`src/rtl/adc_scan_sequencer.sv`:
```
// Scan sequencer for an 8:1 analog mux feeding a serial ADC reader: settles each
// enabled channel, averages 2^avg_log2 conversions and emits channel-tagged results.
module adc_scan_sequencer #(
  parameter int unsigned SETTLE_CYCLES  = 25,
  parameter int unsigned TIMEOUT_CYCLES = 100
) (
  input  logic        clk,
  input  logic        reset,
  input  logic        run,
  input  logic        start,
  input  logic [7:0]  chan_mask,
  input  logic [1:0]  avg_log2,
  output logic        adc_start,
  input  logic        adc_done,
  input  logic [11:0] adc_sample,
  output logic        mux_en_n,
  output logic [2:0]  mux_sel,
  output logic        busy,
  output logic        res_valid,
  output logic [2:0]  res_chan,
  output logic [11:0] res_data,
  output logic        res_error,
  output logic        scan_done
);

  localparam int unsigned CHANS     = 8;
  localparam int unsigned SEL_W     = 3;
  localparam int unsigned DATA_W    = 12;
  localparam int unsigned ACC_W     = 15;
  localparam int unsigned SCNT_W    = 4;
  localparam int unsigned SETTLE_W  = $clog2(SETTLE_CYCLES + 1);
  localparam int unsigned TIMEOUT_W = $clog2(TIMEOUT_CYCLES + 1);

  typedef enum logic [2:0] {
    IDLE,
    SETTLE,
    CONVERT,
    WAIT_DONE,
    EMIT,
    FINISH
  } state_t;

  state_t                state_q, state_d;
  logic [CHANS-1:0]      mask_q, mask_d;
  logic [1:0]            avg_q, avg_d;
  logic [SETTLE_W-1:0]   settle_cnt_q, settle_cnt_d;
  logic [TIMEOUT_W-1:0]  tout_cnt_q, tout_cnt_d;
  logic [SCNT_W-1:0]     scnt_q, scnt_d;
  logic [ACC_W-1:0]      acc_q, acc_d;

  logic                  adc_start_d, mux_en_n_d, busy_d, res_valid_d, res_error_d, scan_done_d;
  logic [SEL_W-1:0]      mux_sel_d, res_chan_d;
  logic [DATA_W-1:0]     res_data_d;

  logic [ACC_W-1:0]      acc_sum;
  logic [SCNT_W-1:0]     scnt_inc, scnt_tgt;
  logic [SEL_W:0]        lowest_new, next_higher;

  // {found, index} of the lowest set bit
  function automatic logic [SEL_W:0] first_set(input logic [CHANS-1:0] m);
    first_set = '0;
    for (int i = int'(CHANS) - 1; i >= 0; i--) begin
      if (m[i]) first_set = {1'b1, SEL_W'(i)};
    end
  endfunction

  function automatic logic [CHANS-1:0] above(input logic [SEL_W-1:0] c);
    above = '0;
    for (int i = 0; i < int'(CHANS); i++) begin
      above[i] = (i > int'(c));
    end
  endfunction

  always_ff @(posedge clk) begin
    if (!reset) begin
      state_q      <= IDLE;
      mask_q       <= '0;
      avg_q        <= '0;
      settle_cnt_q <= '0;
      tout_cnt_q   <= '0;
      scnt_q       <= '0;
      acc_q        <= '0;
      adc_start    <= 1'b0;
      mux_en_n     <= 1'b1;
      mux_sel      <= '0;
      busy         <= 1'b0;
      res_valid    <= 1'b0;
      res_chan     <= '0;
      res_data     <= '0;
      res_error    <= 1'b0;
      scan_done    <= 1'b0;
    end else begin
      state_q      <= state_d;
      mask_q       <= mask_d;
      avg_q        <= avg_d;
      settle_cnt_q <= settle_cnt_d;
      tout_cnt_q   <= tout_cnt_d;
      scnt_q       <= scnt_d;
      acc_q        <= acc_d;
      adc_start    <= adc_start_d;
      mux_en_n     <= mux_en_n_d;
      mux_sel      <= mux_sel_d;
      busy         <= busy_d;
      res_valid    <= res_valid_d;
      res_chan     <= res_chan_d;
      res_data     <= res_data_d;
      res_error    <= res_error_d;
      scan_done    <= scan_done_d;
    end
  end

  // Next-state and next-output logic; every output is registered from these
  always_comb begin
    state_d      = state_q;
    mask_d       = mask_q;
    avg_d        = avg_q;
    settle_cnt_d = settle_cnt_q;
    tout_cnt_d   = tout_cnt_q;
    scnt_d       = scnt_q;
    acc_d        = acc_q;
    adc_start_d  = 1'b0;
    mux_en_n_d   = mux_en_n;
    mux_sel_d    = mux_sel;
    busy_d       = busy;
    res_valid_d  = 1'b0;
    res_chan_d   = res_chan;
    res_data_d   = res_data;
    res_error_d  = res_error;
    scan_done_d  = 1'b0;
    acc_sum      = acc_q + ACC_W'(adc_sample);
    scnt_inc     = scnt_q + SCNT_W'(1);
    scnt_tgt     = SCNT_W'(1) << avg_q;
    lowest_new   = first_set(chan_mask);
    next_higher  = first_set(mask_q & above(mux_sel));

    case (state_q)
      IDLE: begin
        if ((start || run) && lowest_new[SEL_W]) begin
          mask_d       = chan_mask;
          avg_d        = avg_log2;
          mux_sel_d    = lowest_new[SEL_W-1:0];
          mux_en_n_d   = 1'b0;
          busy_d       = 1'b1;
          settle_cnt_d = '0;
          state_d      = SETTLE;
        end
      end
      SETTLE: begin
        if (settle_cnt_q == SETTLE_W'(SETTLE_CYCLES - 1)) begin
          adc_start_d = 1'b1;
          state_d     = CONVERT;
        end else begin
          settle_cnt_d = settle_cnt_q + SETTLE_W'(1);
        end
      end
      CONVERT: begin
        tout_cnt_d = '0;
        state_d    = WAIT_DONE;
      end
      WAIT_DONE: begin
        // A sample arriving on the expiring cycle takes priority over the timeout
        if (adc_done) begin
          acc_d  = acc_sum;
          scnt_d = scnt_inc;
          if (scnt_inc == scnt_tgt) begin
            res_valid_d = 1'b1;
            res_chan_d  = mux_sel;
            res_data_d  = DATA_W'(acc_sum >> avg_q);
            res_error_d = 1'b0;
            state_d     = EMIT;
          end else begin
            adc_start_d = 1'b1;
            state_d     = CONVERT;
          end
        end else if (tout_cnt_q == TIMEOUT_W'(TIMEOUT_CYCLES - 1)) begin
          res_valid_d = 1'b1;
          res_chan_d  = mux_sel;
          res_data_d  = '0;
          res_error_d = 1'b1;
          state_d     = EMIT;
        end else begin
          tout_cnt_d = tout_cnt_q + TIMEOUT_W'(1);
        end
      end
      EMIT: begin
        acc_d  = '0;
        scnt_d = '0;
        if (next_higher[SEL_W]) begin
          mux_sel_d    = next_higher[SEL_W-1:0];
          settle_cnt_d = '0;
          state_d      = SETTLE;
        end else begin
          scan_done_d = 1'b1;
          state_d     = FINISH;
        end
      end
      FINISH: begin
        if (run && lowest_new[SEL_W]) begin
          mask_d       = chan_mask;
          avg_d        = avg_log2;
          mux_sel_d    = lowest_new[SEL_W-1:0];
          settle_cnt_d = '0;
          state_d      = SETTLE;
        end else begin
          mux_en_n_d = 1'b1;
          busy_d     = 1'b0;
          state_d    = IDLE;
        end
      end
      default: state_d = IDLE;
    endcase
  end

endmodule

```
`config.mk`:
```
export PLATFORM = asap7
export DESIGN_NAME = adc_scan_sequencer
export DESIGN_NICKNAME = d
export VERILOG_FILES = /design/src/rtl/adc_scan_sequencer.sv
export SDC_FILE = /design/constraint.sdc
export NUM_CORES = 1
export LEC_CHECK = 0
export BUFFER_PORTS_ARGS = -buffer_cell BUFx2_ASAP7_75t_R
export CORE_MARGIN = 0.75
export CORE_UTILIZATION = 45
export CORNER = TC
export DETAILED_ROUTE_END_ITERATION = 10
export PLACE_DENSITY = 0.73
export SKIP_LAST_GASP = 1
export SYNTH_ARGS = -nofsm -noshare
export SYNTH_HDL_FRONTEND = slang
export SYNTH_SLANG_ARGS = --single-unit
```
`constraint.sdc`:
```
# times in ps, capacitances in fF
create_clock -name clk -period 390 [get_ports clk]
set_input_delay 39 -clock clk [delete_from_list [all_inputs] [get_ports clk]]
set_output_delay 39 -clock clk [all_outputs]
set_load 0.5 [all_outputs]
```
==> results_tabular.tex, run 1 <==
\begin{tabular}{lr}
\hline
Metric & Value \\
\hline
\multicolumn{2}{l}{\textbf{Worst setup path}} \\
Capturing element type of the critical path & flop \\
Data arrival time of the critical path & $\sim$420 ps \\
Critical path fanouts, max & 4 \\
Setup slack of the most critical reg-to-reg path & approximately 20 ps \\
Worst Reg-to-Reg Cells & 10 \\
Critical path class & flop to flop \\
Endpoint of the lowest-slack register-to-register path & res\_data[8] \\
Worst r2r src & acc\_q[0] \\
Required time at the worst-slack endpoint & roughly 440 ps \\
Startpoint class of the critical path & flop \\
\multicolumn{2}{l}{\textbf{Power and ir drop}} \\
Internal portion of total power & around 0.0005 W \\
Sequential Power Share & 34.6\% \\
Fraction of power spent switching nets & about a third \\
Fraction of power consumed by the clock network & $\sim$29\% \\
Combinational cell fraction of total power & between 30\% and 40\% \\
Switching power total & between 0.0002 and 0.00025 W \\
Power density over cell area & 9592 mW/mm² \\
Peak supply drop & 2615 µV \\
Leakage Power & 70.97 nW \\
\multicolumn{2}{l}{\textbf{Yosys}} \\
Top post-synthesis cells by count & INVx1\_ASAP7\_75t\_R, DFFHQNx1\_ASAP7\_75t\_R, NAND2x1\_ASAP7\_75t\_R, OA21x2\_ASAP7\_75t\_R, OR3x1\_ASAP7\_75t\_R \\
Total of warnings raised by yosys & 1 \\
Async set or reset register ratio after synthesis & 0\% \\
Fraction of synthesized cell area taken by the top area cell type & approximately 28\% \\
Cell type with the largest total area after synthesis & DFFHQNx1\_ASAP7\_75t\_R \\
Net count after synthesis & 603 \\
Cells after synthesis & 575 \\
Cells taking the most area after synthesis & DFFHQNx1\_ASAP7\_75t\_R, NAND2x1\_ASAP7\_75t\_R, OA211x2\_ASAP7\_75t\_R \\
Post-synthesis register bit count & 67 \\
Number of different library cells in the post-synthesis netlist & between 40 and 50 \\
Mapped cell area & between 60 and 70 µm² \\
Top-count cell post-synth & INVx1\_ASAP7\_75t\_R \\
Dominant register cell in the synthesized netlist & DFFHQNx1\_ASAP7\_75t\_R \\
Mean instance size in the synthesized netlist & between 0.1 and 0.15 µm² \\
Sequential area share after synthesis & between 20\% and 30\% \\
\multicolumn{2}{l}{\textbf{Global route}} \\
M4 usage & 1.875\% \\
GRT Util Overall & roughly 8.9\% \\
M3 Track Usage GR & between 10\% and 20\% \\
Via count of the first global-routing pass & between 4k and 5k \\
Wire length of the first global-routing pass & $\sim$2.2 mm \\
Maximum number of pins on one net before global-route repair & 33 \\
Layer with the highest usage & M2 \\
Global routing M2 resource utilization & 19.90\% \\
Grt ovf & 0 \\
\multicolumn{2}{l}{\textbf{Placement}} \\
HPWL after detailed placement & 1.039 mm \\
Final weighted congestion in routability-driven placement & $\sim$0.57 \\
Number of I/O port buffers & 50 \\
Post-placement cell count & 701 \\
Dpl cell area & about 75 µm² \\
\multicolumn{2}{l}{\textbf{Clock tree}} \\
Post-cts gate resize count & 0 \\
Clk buf depth & 2 \\
Post-CTS setup buffers & 0 \\
Clock tree sinks & 67 \\
Hold-fix buffer count after cts & 0 \\
Total clock buffers created by CTS & 9 \\
TritonCTS clock tree & done \\
Reg clk slew, reported paths & approximately 25 ps \\
CTS Root Buffer Type & BUFx4\_ASAP7\_75t\_R \\
Insertion delay to the later sink of the worst-skew pair & 64 ps \\
H-Tree Depth & 3 \\
\multicolumn{2}{l}{\textbf{Detailed routing}} \\
DRC violations left & 0 \\
Avg WL per Cell & 1.901 µm \\
Number of vias after detailed routing & about 5.3k \\
Total length of routed wires & 1.367 mm \\
Router iterations before antenna repair & 3 \\
Iteration-0 DRC Markers & roughly 150 \\
Routed via count divided by cell count & $\sim$7.3 \\
Remaining number of nets flagged by the antenna check after routing & 0 \\
\multicolumn{2}{l}{\textbf{Finish}} \\
Final layout net count & 652 \\
Ant diodes & 0 \\
Final non-filler cell total & 719 \\
Cell area after layout & between 70 and 80 µm² \\
Syn-to-layout area delta & 11.88\% \\
Fraction of final layout cells with drive strength greater than 1 & 38.95\% \\
\multicolumn{2}{l}{\textbf{Floorplanning}} \\
DIE HEIGHT & 13.93 µm \\
Area of the core & around 150 µm² \\
Die area & approximately 190 µm² \\
Initial standard-cell utilization of the core & a little under half \\
Die width & around 14 µm \\
IO Count & 51 \\
Floorplan row count & 45 \\
\multicolumn{2}{l}{\textbf{Timing}} \\
Clk\_skew & 4.421 ps \\
Tightest Pin Transition & roughly 120 ps \\
Finish-stage setup viols & 0 \\
Final Cycle Share & 94.86\% \\
Worst slew margin relative to its limit & between 60\% and 70\% \\
Hold Vio Cnt, Final & 0 \\
Setup repair after global routing missed its margin & false \\
Number of pins with negative max-slew slack in the final report & 0 \\
Sum of negative setup slack & 0 ps \\
Highest Clock Rate & $\sim$2.7 GHz \\
Min cycle time layout & about 370 ps \\
\multicolumn{2}{l}{\textbf{Run status}} \\
Outcome & completed \\
\multicolumn{2}{l}{\textbf{Run}} \\
Reported max-cap violation count & 0 \\
\multicolumn{2}{l}{\textbf{Worst hold path}} \\
Hold depth & 2 \\
Worst Hold Path EP & mask\_q[4] \\
Kind of path behind the tightest hold check & input pin to flop \\
Min-Delay Startpoint & chan\_mask[4] \\
\hline
\end{tabular}
## stage by stage
stage	hold slack [ps]	util (%)	worst slack [ps]	total power, W
floorplan	57.67	-	39.90	0.0004991
global placement	65.93	49.67	26.59	0.0005303
detailed placement	66.64	49.67	21.66	0.0005332
CTS	2.063	51.64	22.17	0.0007446
global route	4.153	51.73	4.445	0.0007687
finish	7.270	51.73	20.06	0.0007455
## cells in the final DEF, fill, tap and decap left out, types with 17 or more instances in the layout
| cell type | instances |
|---|---|
| AND2x2_ASAP7_75t_R | 26 |
| AND3x1_ASAP7_75t_R | 27 |
| AO21x1_ASAP7_75t_R | 20 |
| AO32x1_ASAP7_75t_R | 17 |
| BUFx2_ASAP7_75t_R | 52 |
| DFFHQNx1_ASAP7_75t_R | 67 |
| INVx1_ASAP7_75t_R | 74 |
| NAND2x1_ASAP7_75t_R | 43 |
| NOR2x1_ASAP7_75t_R | 26 |
| OA211x2_ASAP7_75t_R | 29 |
| OA21x2_ASAP7_75t_R | 33 |
| OR2x2_ASAP7_75t_R | 17 |
| OR3x1_ASAP7_75t_R | 31 |
## cells by family after synthesis
logic type               synth area share (%)
flip-flops                              28.12
AND/OR/NAND/NOR                         31.12
adder cells (fa/ha/maj)                0.8604
AO/OA/AOI/OAI                           26.23
XOR/XNOR                                5.435
buffers and inverters                   8.227
## worst max path at each step
stage	from	to	depth (start not counted)
2_1_floorplan	acc_q[0]	res_data[8]	10
3_3_place_gp	acc_q[0]	res_data[8]	10
3_5_place_dp	acc_q[0]	res_data[8]	10
4_1_cts	acc_q[0]	res_data[8]	10
5_1_grt	acc_q[0]	res_data[8]	10
6_report	acc_q[0]	res_data[8]	10
## power by group through the flow
stage                     registers (W)  logic, W  clock network [W]
final                          0.000258  0.000269           0.000219
after global routing           0.000259  0.000282           0.000227
after CTS                      0.000258  0.000267           0.000219
after detailed placement       0.000267  0.000266                  0
after global placement         0.000267  0.000264                  0
after floorplan                0.000259  0.000240                  0
## critical path, cell delays in order, from the launching register on
cell and delay, ps:
DFFHQNx1_ASAP7_75t_R 62, INVx1_ASAP7_75t_R 20, AND2x2_ASAP7_75t_R 25, FAx1_ASAP7_75t_R 25
MAJx2_ASAP7_75t_R 37, OA211x2_ASAP7_75t_R 35, OR3x1_ASAP7_75t_R 43, NAND3x1_ASAP7_75t_R 28
AND3x1_ASAP7_75t_R 32, AO211x2_ASAP7_75t_R 26, AO32x1_ASAP7_75t_R 23
## state kept, by name (all words and copies together) (netlist names)
| signal | count |
|---|---|
| scan_done | 1 |
| res_error | 1 |
| acc_q | 15 |
| res_chan | 3 |
| mux_en_n | 1 |
| adc_start | 1 |
| res_valid | 1 |
| busy | 1 |
| scnt_q | 4 |
| state_q | 3 |
| settle_cnt_q | 5 |
| res_data | 12 |
| mask_q | 7 |
| tout_cnt_q | 7 |
| mux_sel | 3 |
| avg_q | 2 |
## area by class of cell
class | count | area, µm²
tap | 90 | 2.624
multi-input combinational | 403 | 44.22
inverter | 79 | 3.558
clock inverter | 3 | 0.5103
fill | 774 | 72.52
timing repair buffer | 64 | 4.841
sequential | 67 | 19.54
clock buffer | 13 | 2.435
## routing by layer
metal | vias up | routed length (µm)
M7 | - | 0
M6 | 0 | 0
M5 | 0 | 34
M4 | 45 | 108
M3 | 277 | 701
M2 | 2833 | 523
M1 | 2104 | -
Power figures use the tool's default switching activity.
==> inputs of run 2 (changes only) <==
--- a/config.mk
+++ b/config.mk
@@ -9,6 +9,7 @@
 export CORE_MARGIN = 0.75
 export CORE_UTILIZATION = 45
 export CORNER = TC
+export CTS_BUF_LIST = BUFx4_ASAP7_75t_R
 export DETAILED_ROUTE_END_ITERATION = 10
 export PLACE_DENSITY = 0.73
 export SKIP_LAST_GASP = 1
==> constraint.sdc (replaced) <==
# times in ps, capacitances in fF
create_clock -name clk -period 390 [get_ports clk]
set_input_delay 39 -clock clk [delete_from_list [all_inputs] [get_ports clk]]
set_output_delay 39 -clock clk [all_outputs]
set_load 1 [all_outputs]
==> run 2 against run 1 <==
Effect of this change: first-iteration DRC count up 8.9%; final cell count unchanged; hold slack worse by 0.077 ps; via count down 0.74%; cell area down 1.5%; total power down 11%; sequential cell count unchanged; die area unchanged; clock power down 38%; combinational power about the same; global-route usage about the same; critical path depth unchanged; highest routed layer unchanged.
==> results_tabular.tex, run 2 (same netlist as run 1, synthesis figures left out) <==
\begin{tabular}{lr}
\hline
Metric & Value \\
\hline
\multicolumn{2}{l}{\textbf{Placement}} \\
Worst slack at placement & $\sim$22 ps \\
Dpl cell area & between 70 and 80 µm² \\
HPWL after detailed placement & 1.039 mm \\
Final weighted congestion in routability-driven placement & approximately 0.57 \\
Number of I/O port buffers & 50 \\
\multicolumn{2}{l}{\textbf{Worst setup path}} \\
Cell type of the slowest stage on the worst timing path & DFFHQNx1\_ASAP7\_75t\_R \\
Cell family contributing the most delay on the critical path & simple AND/OR/NAND/NOR gates \\
Capturing element type of the critical path & flop \\
Setup slack of the most critical reg-to-reg path & approximately 20 ps \\
Endpoint of the lowest-slack register-to-register path & res\_data[8] \\
Worst r2r src & acc\_q[0] \\
Critical path startpoint & acc\_q[0] \\
Critical path class & flop to flop \\
Crit-path max cell delay & just over 60 ps \\
Number of buffer and inverter instances along the worst setup path & 1 \\
Required time at the worst-slack endpoint & $\sim$440 ps \\
End point of the critical path & res\_data[8] \\
Data arrival time of the critical path & approximately 420 ps \\
Cells along the critical path & INVx1 > AND2x2 > FAx1 > MAJx2 > OA211x2 > OR3x1 > NAND3x1 > AND3x1 > AO211x2 > AO32x1 \\
Startpoint class of the critical path & flop \\
Crit. path cell count & 10 \\
Worst Reg-to-Reg Cells & 10 \\
Critical path fanouts, max & 4 \\
\multicolumn{2}{l}{\textbf{Clock tree}} \\
Post-CTS setup buffers & 0 \\
Post-cts gate resize count & 0 \\
Clk buf depth & 2 \\
CTS Root Buffer Type & BUFx4\_ASAP7\_75t\_R \\
H-Tree Depth & 3 \\
Reg clk slew, reported paths & $\sim$25 ps \\
Total clock buffers created by CTS & 9 \\
Hold-fix buffer count after cts & 0 \\
Clock tree sinks & between 60 and 70 \\
Insertion delay to the later sink of the worst-skew pair & $\sim$64 ps \\
TritonCTS clock tree & done \\
\multicolumn{2}{l}{\textbf{Detailed routing}} \\
DRC violations left & 0 \\
Total length of routed wires & between 1 and 1.5 mm \\
Routed via count divided by cell count & between 7 and 8 \\
Router iterations before antenna repair & 4 \\
Avg WL per Cell & approximately 1.9 µm \\
Routed wl M4 & approximately 100 µm \\
Iteration-0 DRC Markers & 159 \\
Number of vias after detailed routing & $\sim$5.2k \\
Remaining number of nets flagged by the antenna check after routing & 0 \\
Sum of M3 wire segment lengths after detailed routing & around 700 µm \\
M2 wire length & between 500 and 600 µm \\
\multicolumn{2}{l}{\textbf{Power and ir drop}} \\
Leakage Power & 68.87 nW \\
Power density over cell area & between 8000 and 9000 mW/mm² \\
Peak supply drop & around 2500 µV \\
\multicolumn{2}{l}{\textbf{Global route}} \\
Via count of the first global-routing pass & around 4.9k \\
Maximum number of pins on one net before global-route repair & 33 \\
GRT Util Overall & around 8.9\% \\
Wire length of the first global-routing pass & around 2.2 mm \\
Grt ovf & 0 \\
\multicolumn{2}{l}{\textbf{Timing}} \\
Sum of negative setup slack & 0 ps \\
Highest Clock Rate & around 2.7 GHz \\
Final Cycle Share & between 90 and 100\% \\
Number of pins with negative max-slew slack in the final report & 0 \\
Clk\_skew & around 4.1 ps \\
Min cycle time layout & between 300 and 400 ps \\
Setup repair after global routing missed its margin & false \\
Tightest Pin Transition & roughly 120 ps \\
Finish-stage setup viols & 0 \\
Hold Vio Cnt, Final & 0 \\
Final worst slack & about 20 ps \\
Worst slew margin relative to its limit & around 62\% \\
\multicolumn{2}{l}{\textbf{Floorplanning}} \\
Die width & approximately 14 µm \\
DIE HEIGHT & 13.93 µm \\
Initial standard-cell utilization of the core & around 46\% \\
Floorplan row count & between 40 and 50 \\
Die area & just under 200 µm² \\
Area of the core & around 150 µm² \\
IO Count & 51 \\
\multicolumn{2}{l}{\textbf{Finish}} \\
Syn-to-layout area delta & 10.16\% \\
Ant diodes & 0 \\
Commonest cells after routing, fill and taps aside & INVx1\_ASAP7\_75t\_R, DFFHQNx1\_ASAP7\_75t\_R, BUFx2\_ASAP7\_75t\_R \\
Final layout net count & 652 \\
Largest reg by FF count & acc\_q \\
Max reg flops & 15 \\
Fraction of final layout cells with drive strength greater than 1 & 38.95\% \\
Most frequent standard cell in the layout excluding fill and tap cells & INVx1\_ASAP7\_75t\_R \\
Cell area after layout & $\sim$77 µm² \\
Top flop regs & acc\_q (15), res\_data (12) \\
\multicolumn{2}{l}{\textbf{Run}} \\
Reported max-cap violation count & 0 \\
\multicolumn{2}{l}{\textbf{Worst hold path}} \\
Kind of path behind the tightest hold check & input pin to flop \\
\multicolumn{2}{l}{\textbf{Run status}} \\
Outcome & completed \\
\hline
\end{tabular}
run 2: layer usage:
metal,global-route usage [%],part of all wire (%)
M4,1.834,7.3
M6,0,0
M5,2.824,2.3
M7,0,0
M3,18.51,51
M2,19.99,39
run 2: through the flow:
stage / util, % / total power (W) / hold slack, ps / instances
5_1_grt: 50.94 / 0.0006877 / 4.043 / 719
4_1_cts: 50.84 / 0.0006635 / 2.091 / 717
3_5_place_dp: 49.67 / 0.0005346 / 66.64 / 701
2_1_floorplan: - / 0.0005004 / 57.67 / 575
6_report: 50.94 / 0.0006636 / 7.193 / 719
3_3_place_gp: 49.67 / 0.0005316 / 65.93 / 701
run 2: worst min path at each step:
stage / from / to / slack (ps) / cells after the start
after detailed placement: res_data[7] / res_data[7] / 67 / 2
after global placement: res_data[5] / res_data[5] / 66 / 2
final: chan_mask[4] / mask_q[4] / 7 / 2
after floorplan: adc_done / acc_q[14] / 58 / 2
after global routing: chan_mask[2] / mask_q[2] / 4 / 2
after CTS: avg_log2[0] / avg_q[0] / 2 / 2
run 2: layout make-up:
cell class | count | area (µm²)
Timing Repair Buffer | 64 | 4.841
Clock inverter | 7 | 0.8311
Fill cell | 781 | 73.72
Sequential cell | 67 | 19.54
Clock buffer | 9 | 0.9185
Tap cell | 90 | 2.624
Inverter | 79 | 3.558
Multi-Input combinational cell | 403 | 44.22
run 2: power by group:
part,switching (W),total [W],internal (W)
combinational,0.000142,0.000270,0.000128
sequential,0.0000214,0.000258,0.000237
clock,0.0000853,0.000136,0.0000505
total,0.000249,0.000664,0.000415
==> inputs of run 3 (changes only) <==
==> constraint.sdc (replaced) <==
# times in ps, capacitances in fF
create_clock -name clk -period 360 [get_ports clk]
set_input_delay 36 -clock clk [delete_from_list [all_inputs] [get_ports clk]]
set_output_delay 36 -clock clk [all_outputs]
set_load 1 [all_outputs]
==> run 3 against run 2 <==
Effect of this change: non-clock buffer count grew 12; worst setup slack lost 11 ps; clock power grew 9.6%; global-route usage is essentially flat; die area is the same; sequential cell count is the same; sequential share of layout area shrank 0.29 points; utilization grew 0.58 points; critical path type unchanged; routed wire length grew 1.3%; first-iteration DRC count shrank 21%; via count grew 1.2%; clock-buffer cell count is the same.
==> results_tabular.tex, run 3 (same netlist as run 1, synthesis figures left out) <==
\begin{tabular}{lr}
\hline
Metric & Value \\
\hline
\multicolumn{2}{l}{\textbf{Finish}} \\
Syn-to-layout area delta & 11.42\% \\
Final layout net count & 664 \\
Final-layout fill cell count & 762 \\
Largest reg by FF count & acc\_q \\
Ant diodes & 0 \\
Most frequent standard cell in the layout excluding fill and tap cells & INVx1\_ASAP7\_75t\_R \\
Commonest cells after routing, fill and taps aside & INVx1\_ASAP7\_75t\_R, DFFHQNx1\_ASAP7\_75t\_R, BUFx2\_ASAP7\_75t\_R \\
Top flop regs & acc\_q (15), res\_data (12) \\
Final Core Density & about 52\% \\
Fraction of final layout cells with drive strength greater than 1 & 40.25\% \\
Max reg flops & 15 \\
\multicolumn{2}{l}{\textbf{Timing}} \\
Highest Clock Rate & around 2.8 GHz \\
Hold Vio Cnt, Final & 0 \\
Setup repair after global routing missed its margin & false \\
Number of pins with negative max-slew slack in the final report & 0 \\
Clk\_skew & 4.420 ps \\
Finish-stage setup viols & 0 \\
Sum of negative setup slack & 0 ps \\
Min cycle time layout & around 350 ps \\
Worst slew margin relative to its limit & 63.91\% \\
Final Cycle Share & 97.50\% \\
Tightest Pin Transition & approximately 120 ps \\
\multicolumn{2}{l}{\textbf{Power and ir drop}} \\
Sequential Power Share & between 30\% and 40\% \\
Internal portion of total power & $\sim$0.00045 W \\
Combinational cell fraction of total power & about two fifths \\
Power density over cell area & approximately 9400 mW/mm² \\
Fraction of power spent switching nets & 37.37\% \\
Peak supply drop & roughly 2200 µV \\
Switching power total & roughly 0.00027 W \\
Fraction of power consumed by the clock network & roughly a fifth \\
Leakage Power & a little over 70 nW \\
\multicolumn{2}{l}{\textbf{Floorplanning}} \\
Die area & approximately 190 µm² \\
IO Count & 51 \\
Area of the core & 150.2 µm² \\
Floorplan row count & 45 \\
Initial standard-cell utilization of the core & between 40 and 50\% \\
Die width & between 10 and 15 µm \\
DIE HEIGHT & 13.93 µm \\
\multicolumn{2}{l}{\textbf{Global route}} \\
GRT Util Overall & under 10\% \\
Grt ovf & 0 \\
Wire length of the first global-routing pass & roughly 2.3 mm \\
Maximum number of pins on one net before global-route repair & 34 \\
Via count of the first global-routing pass & between 5k and 6k \\
\multicolumn{2}{l}{\textbf{Detailed routing}} \\
Total length of routed wires & roughly 1.4 mm \\
Number of vias after detailed routing & 5283 \\
Remaining number of nets flagged by the antenna check after routing & 0 \\
DRC violations left & 0 \\
Iteration-0 DRC Markers & approximately 130 \\
Router iterations before antenna repair & 3 \\
Routed via count divided by cell count & around 7.2 \\
Avg WL per Cell & about 1.9 µm \\
\multicolumn{2}{l}{\textbf{Worst hold path}} \\
Kind of path behind the tightest hold check & input pin to flop \\
\multicolumn{2}{l}{\textbf{Clock tree}} \\
Total clock buffers created by CTS & 9 \\
Clk buf depth & 2 \\
Clock tree sinks & 67 \\
CTS Root Buffer Type & BUFx4\_ASAP7\_75t\_R \\
Reg clk slew, reported paths & between 20 and 25 ps \\
TritonCTS clock tree & done \\
H-Tree Depth & 3 \\
Insertion delay to the later sink of the worst-skew pair & about 65 ps \\
\multicolumn{2}{l}{\textbf{Worst setup path}} \\
Capturing element type of the critical path & flop \\
Critical path fanouts, max & 4 \\
Required time at the worst-slack endpoint & roughly 420 ps \\
Critical path class & flop to flop \\
Data arrival time of the critical path & around 400 ps \\
Startpoint class of the critical path & flop \\
\multicolumn{2}{l}{\textbf{Placement}} \\
Number of I/O port buffers & 50 \\
Final weighted congestion in routability-driven placement & $\sim$0.57 \\
HPWL after detailed placement & 1.045 mm \\
\multicolumn{2}{l}{\textbf{Run}} \\
Reported max-cap violation count & 0 \\
\multicolumn{2}{l}{\textbf{Run status}} \\
Outcome & completed \\
\hline
\end{tabular}
[run 3: cell types whose count changed in the layout (fill, tap and decap cells not counted)]
| cell | previous run | this run |
|---|---|---|
| BUFx3_ASAP7_75t_R | 12 | 24 |
| INVx5_ASAP7_75t_R | 0 | 3 |
| INVx4_ASAP7_75t_R | 4 | 2 |
| CKINVDCx5p33_ASAP7_75t_R | 1 | 0 |
| OR3x1_ASAP7_75t_R | 31 | 30 |
| OR3x2_ASAP7_75t_R | 0 | 1 |
[run 3: what timing repair did]
item,in CTS,in global routing
setup buffers,0,1
hold buffers,0,2
setup endpoints to repair,0,3
hold endpoints to repair,0,2
gates resized for setup,0,1
[run 3: area by class of cell]
cell class | instances | area [µm²] | area share [%]
clock buffers | 9 | 0.9185 | 1.187
clock inverters | 7 | 0.6415 | 0.8288
inverters | 79 | 3.558 | 4.596
multi-input cells | 403 | 44.24 | 57.15
flip-flops and latches | 67 | 19.54 | 25.24
well taps | 90 | 2.624 | 3.390
repair buffers | 76 | 5.890 | 7.610
[run 3: power by group through the flow]
stage          Sequential (W)  Clock (W)  Combinational, W
4_1_cts              0.000280   0.000150          0.000294
3_3_place_gp         0.000290          0          0.000290
5_1_grt              0.000282   0.000157          0.000310
6_report             0.000280   0.000149          0.000296
2_1_floorplan        0.000281          0          0.000261
3_5_place_dp         0.000290          0          0.000293
[run 3: worst paths after layout]
kind                start     endpoint  slack (ps)  cells past startpoint
max              acc_q[0]    acc_q[14]           9                     10
min reg2reg   res_data[8]  res_data[8]          65                      2
max reg2reg      acc_q[0]    acc_q[14]           9                     10
min          chan_mask[4]    mask_q[4]           4                      2
[run 3: worst max-delay path, cell delays in order, from the launching register on]
cell and delay [ps]:
DFFHQNx1_ASAP7_75t_R 57, INVx1_ASAP7_75t_R 16, AND2x2_ASAP7_75t_R 24, FAx1_ASAP7_75t_R 24
MAJx2_ASAP7_75t_R 37, OA211x2_ASAP7_75t_R 34, OR3x2_ASAP7_75t_R 43, AO21x1_ASAP7_75t_R 28
AOI211x1_ASAP7_75t_R 17, XNOR2x2_ASAP7_75t_R 38, AO32x1_ASAP7_75t_R 30
[run 3: metal layers]
metal | GRT usage, % | wire length (µm) | up-vias
M7 | 0 | 0 | -
M4 | 2.040 | 106 | 39
M1 | - | - | 2128
M2 | 19.95 | 543 | 2845
M6 | 0 | 0 | 0
M3 | 18.70 | 696 | 271
M5 | 2.609 | 34 | 0
[run 3: per-stage QoR]
| step | area [µm²] | power, W | std cells | hold slack, ps | setup WS (ps) |
|---|---|---|---|---|---|
| after floorplan | 69.47 | 0.0005421 | 575 | 54.67 | 9.896 |
| after global placement | 75.60 | 0.0005802 | 712 | 65.86 | 11.05 |
| after detailed placement | 75.60 | 0.0005830 | 712 | 66.49 | 7.723 |
| after CTS | 77.16 | 0.0007246 | 728 | 0.1631 | 7.938 |
| after global routing | 77.41 | 0.0007489 | 731 | 0.6714 | 0.2595 |
| final | 77.41 | 0.0007248 | 731 | 4.340 | 9.005 |
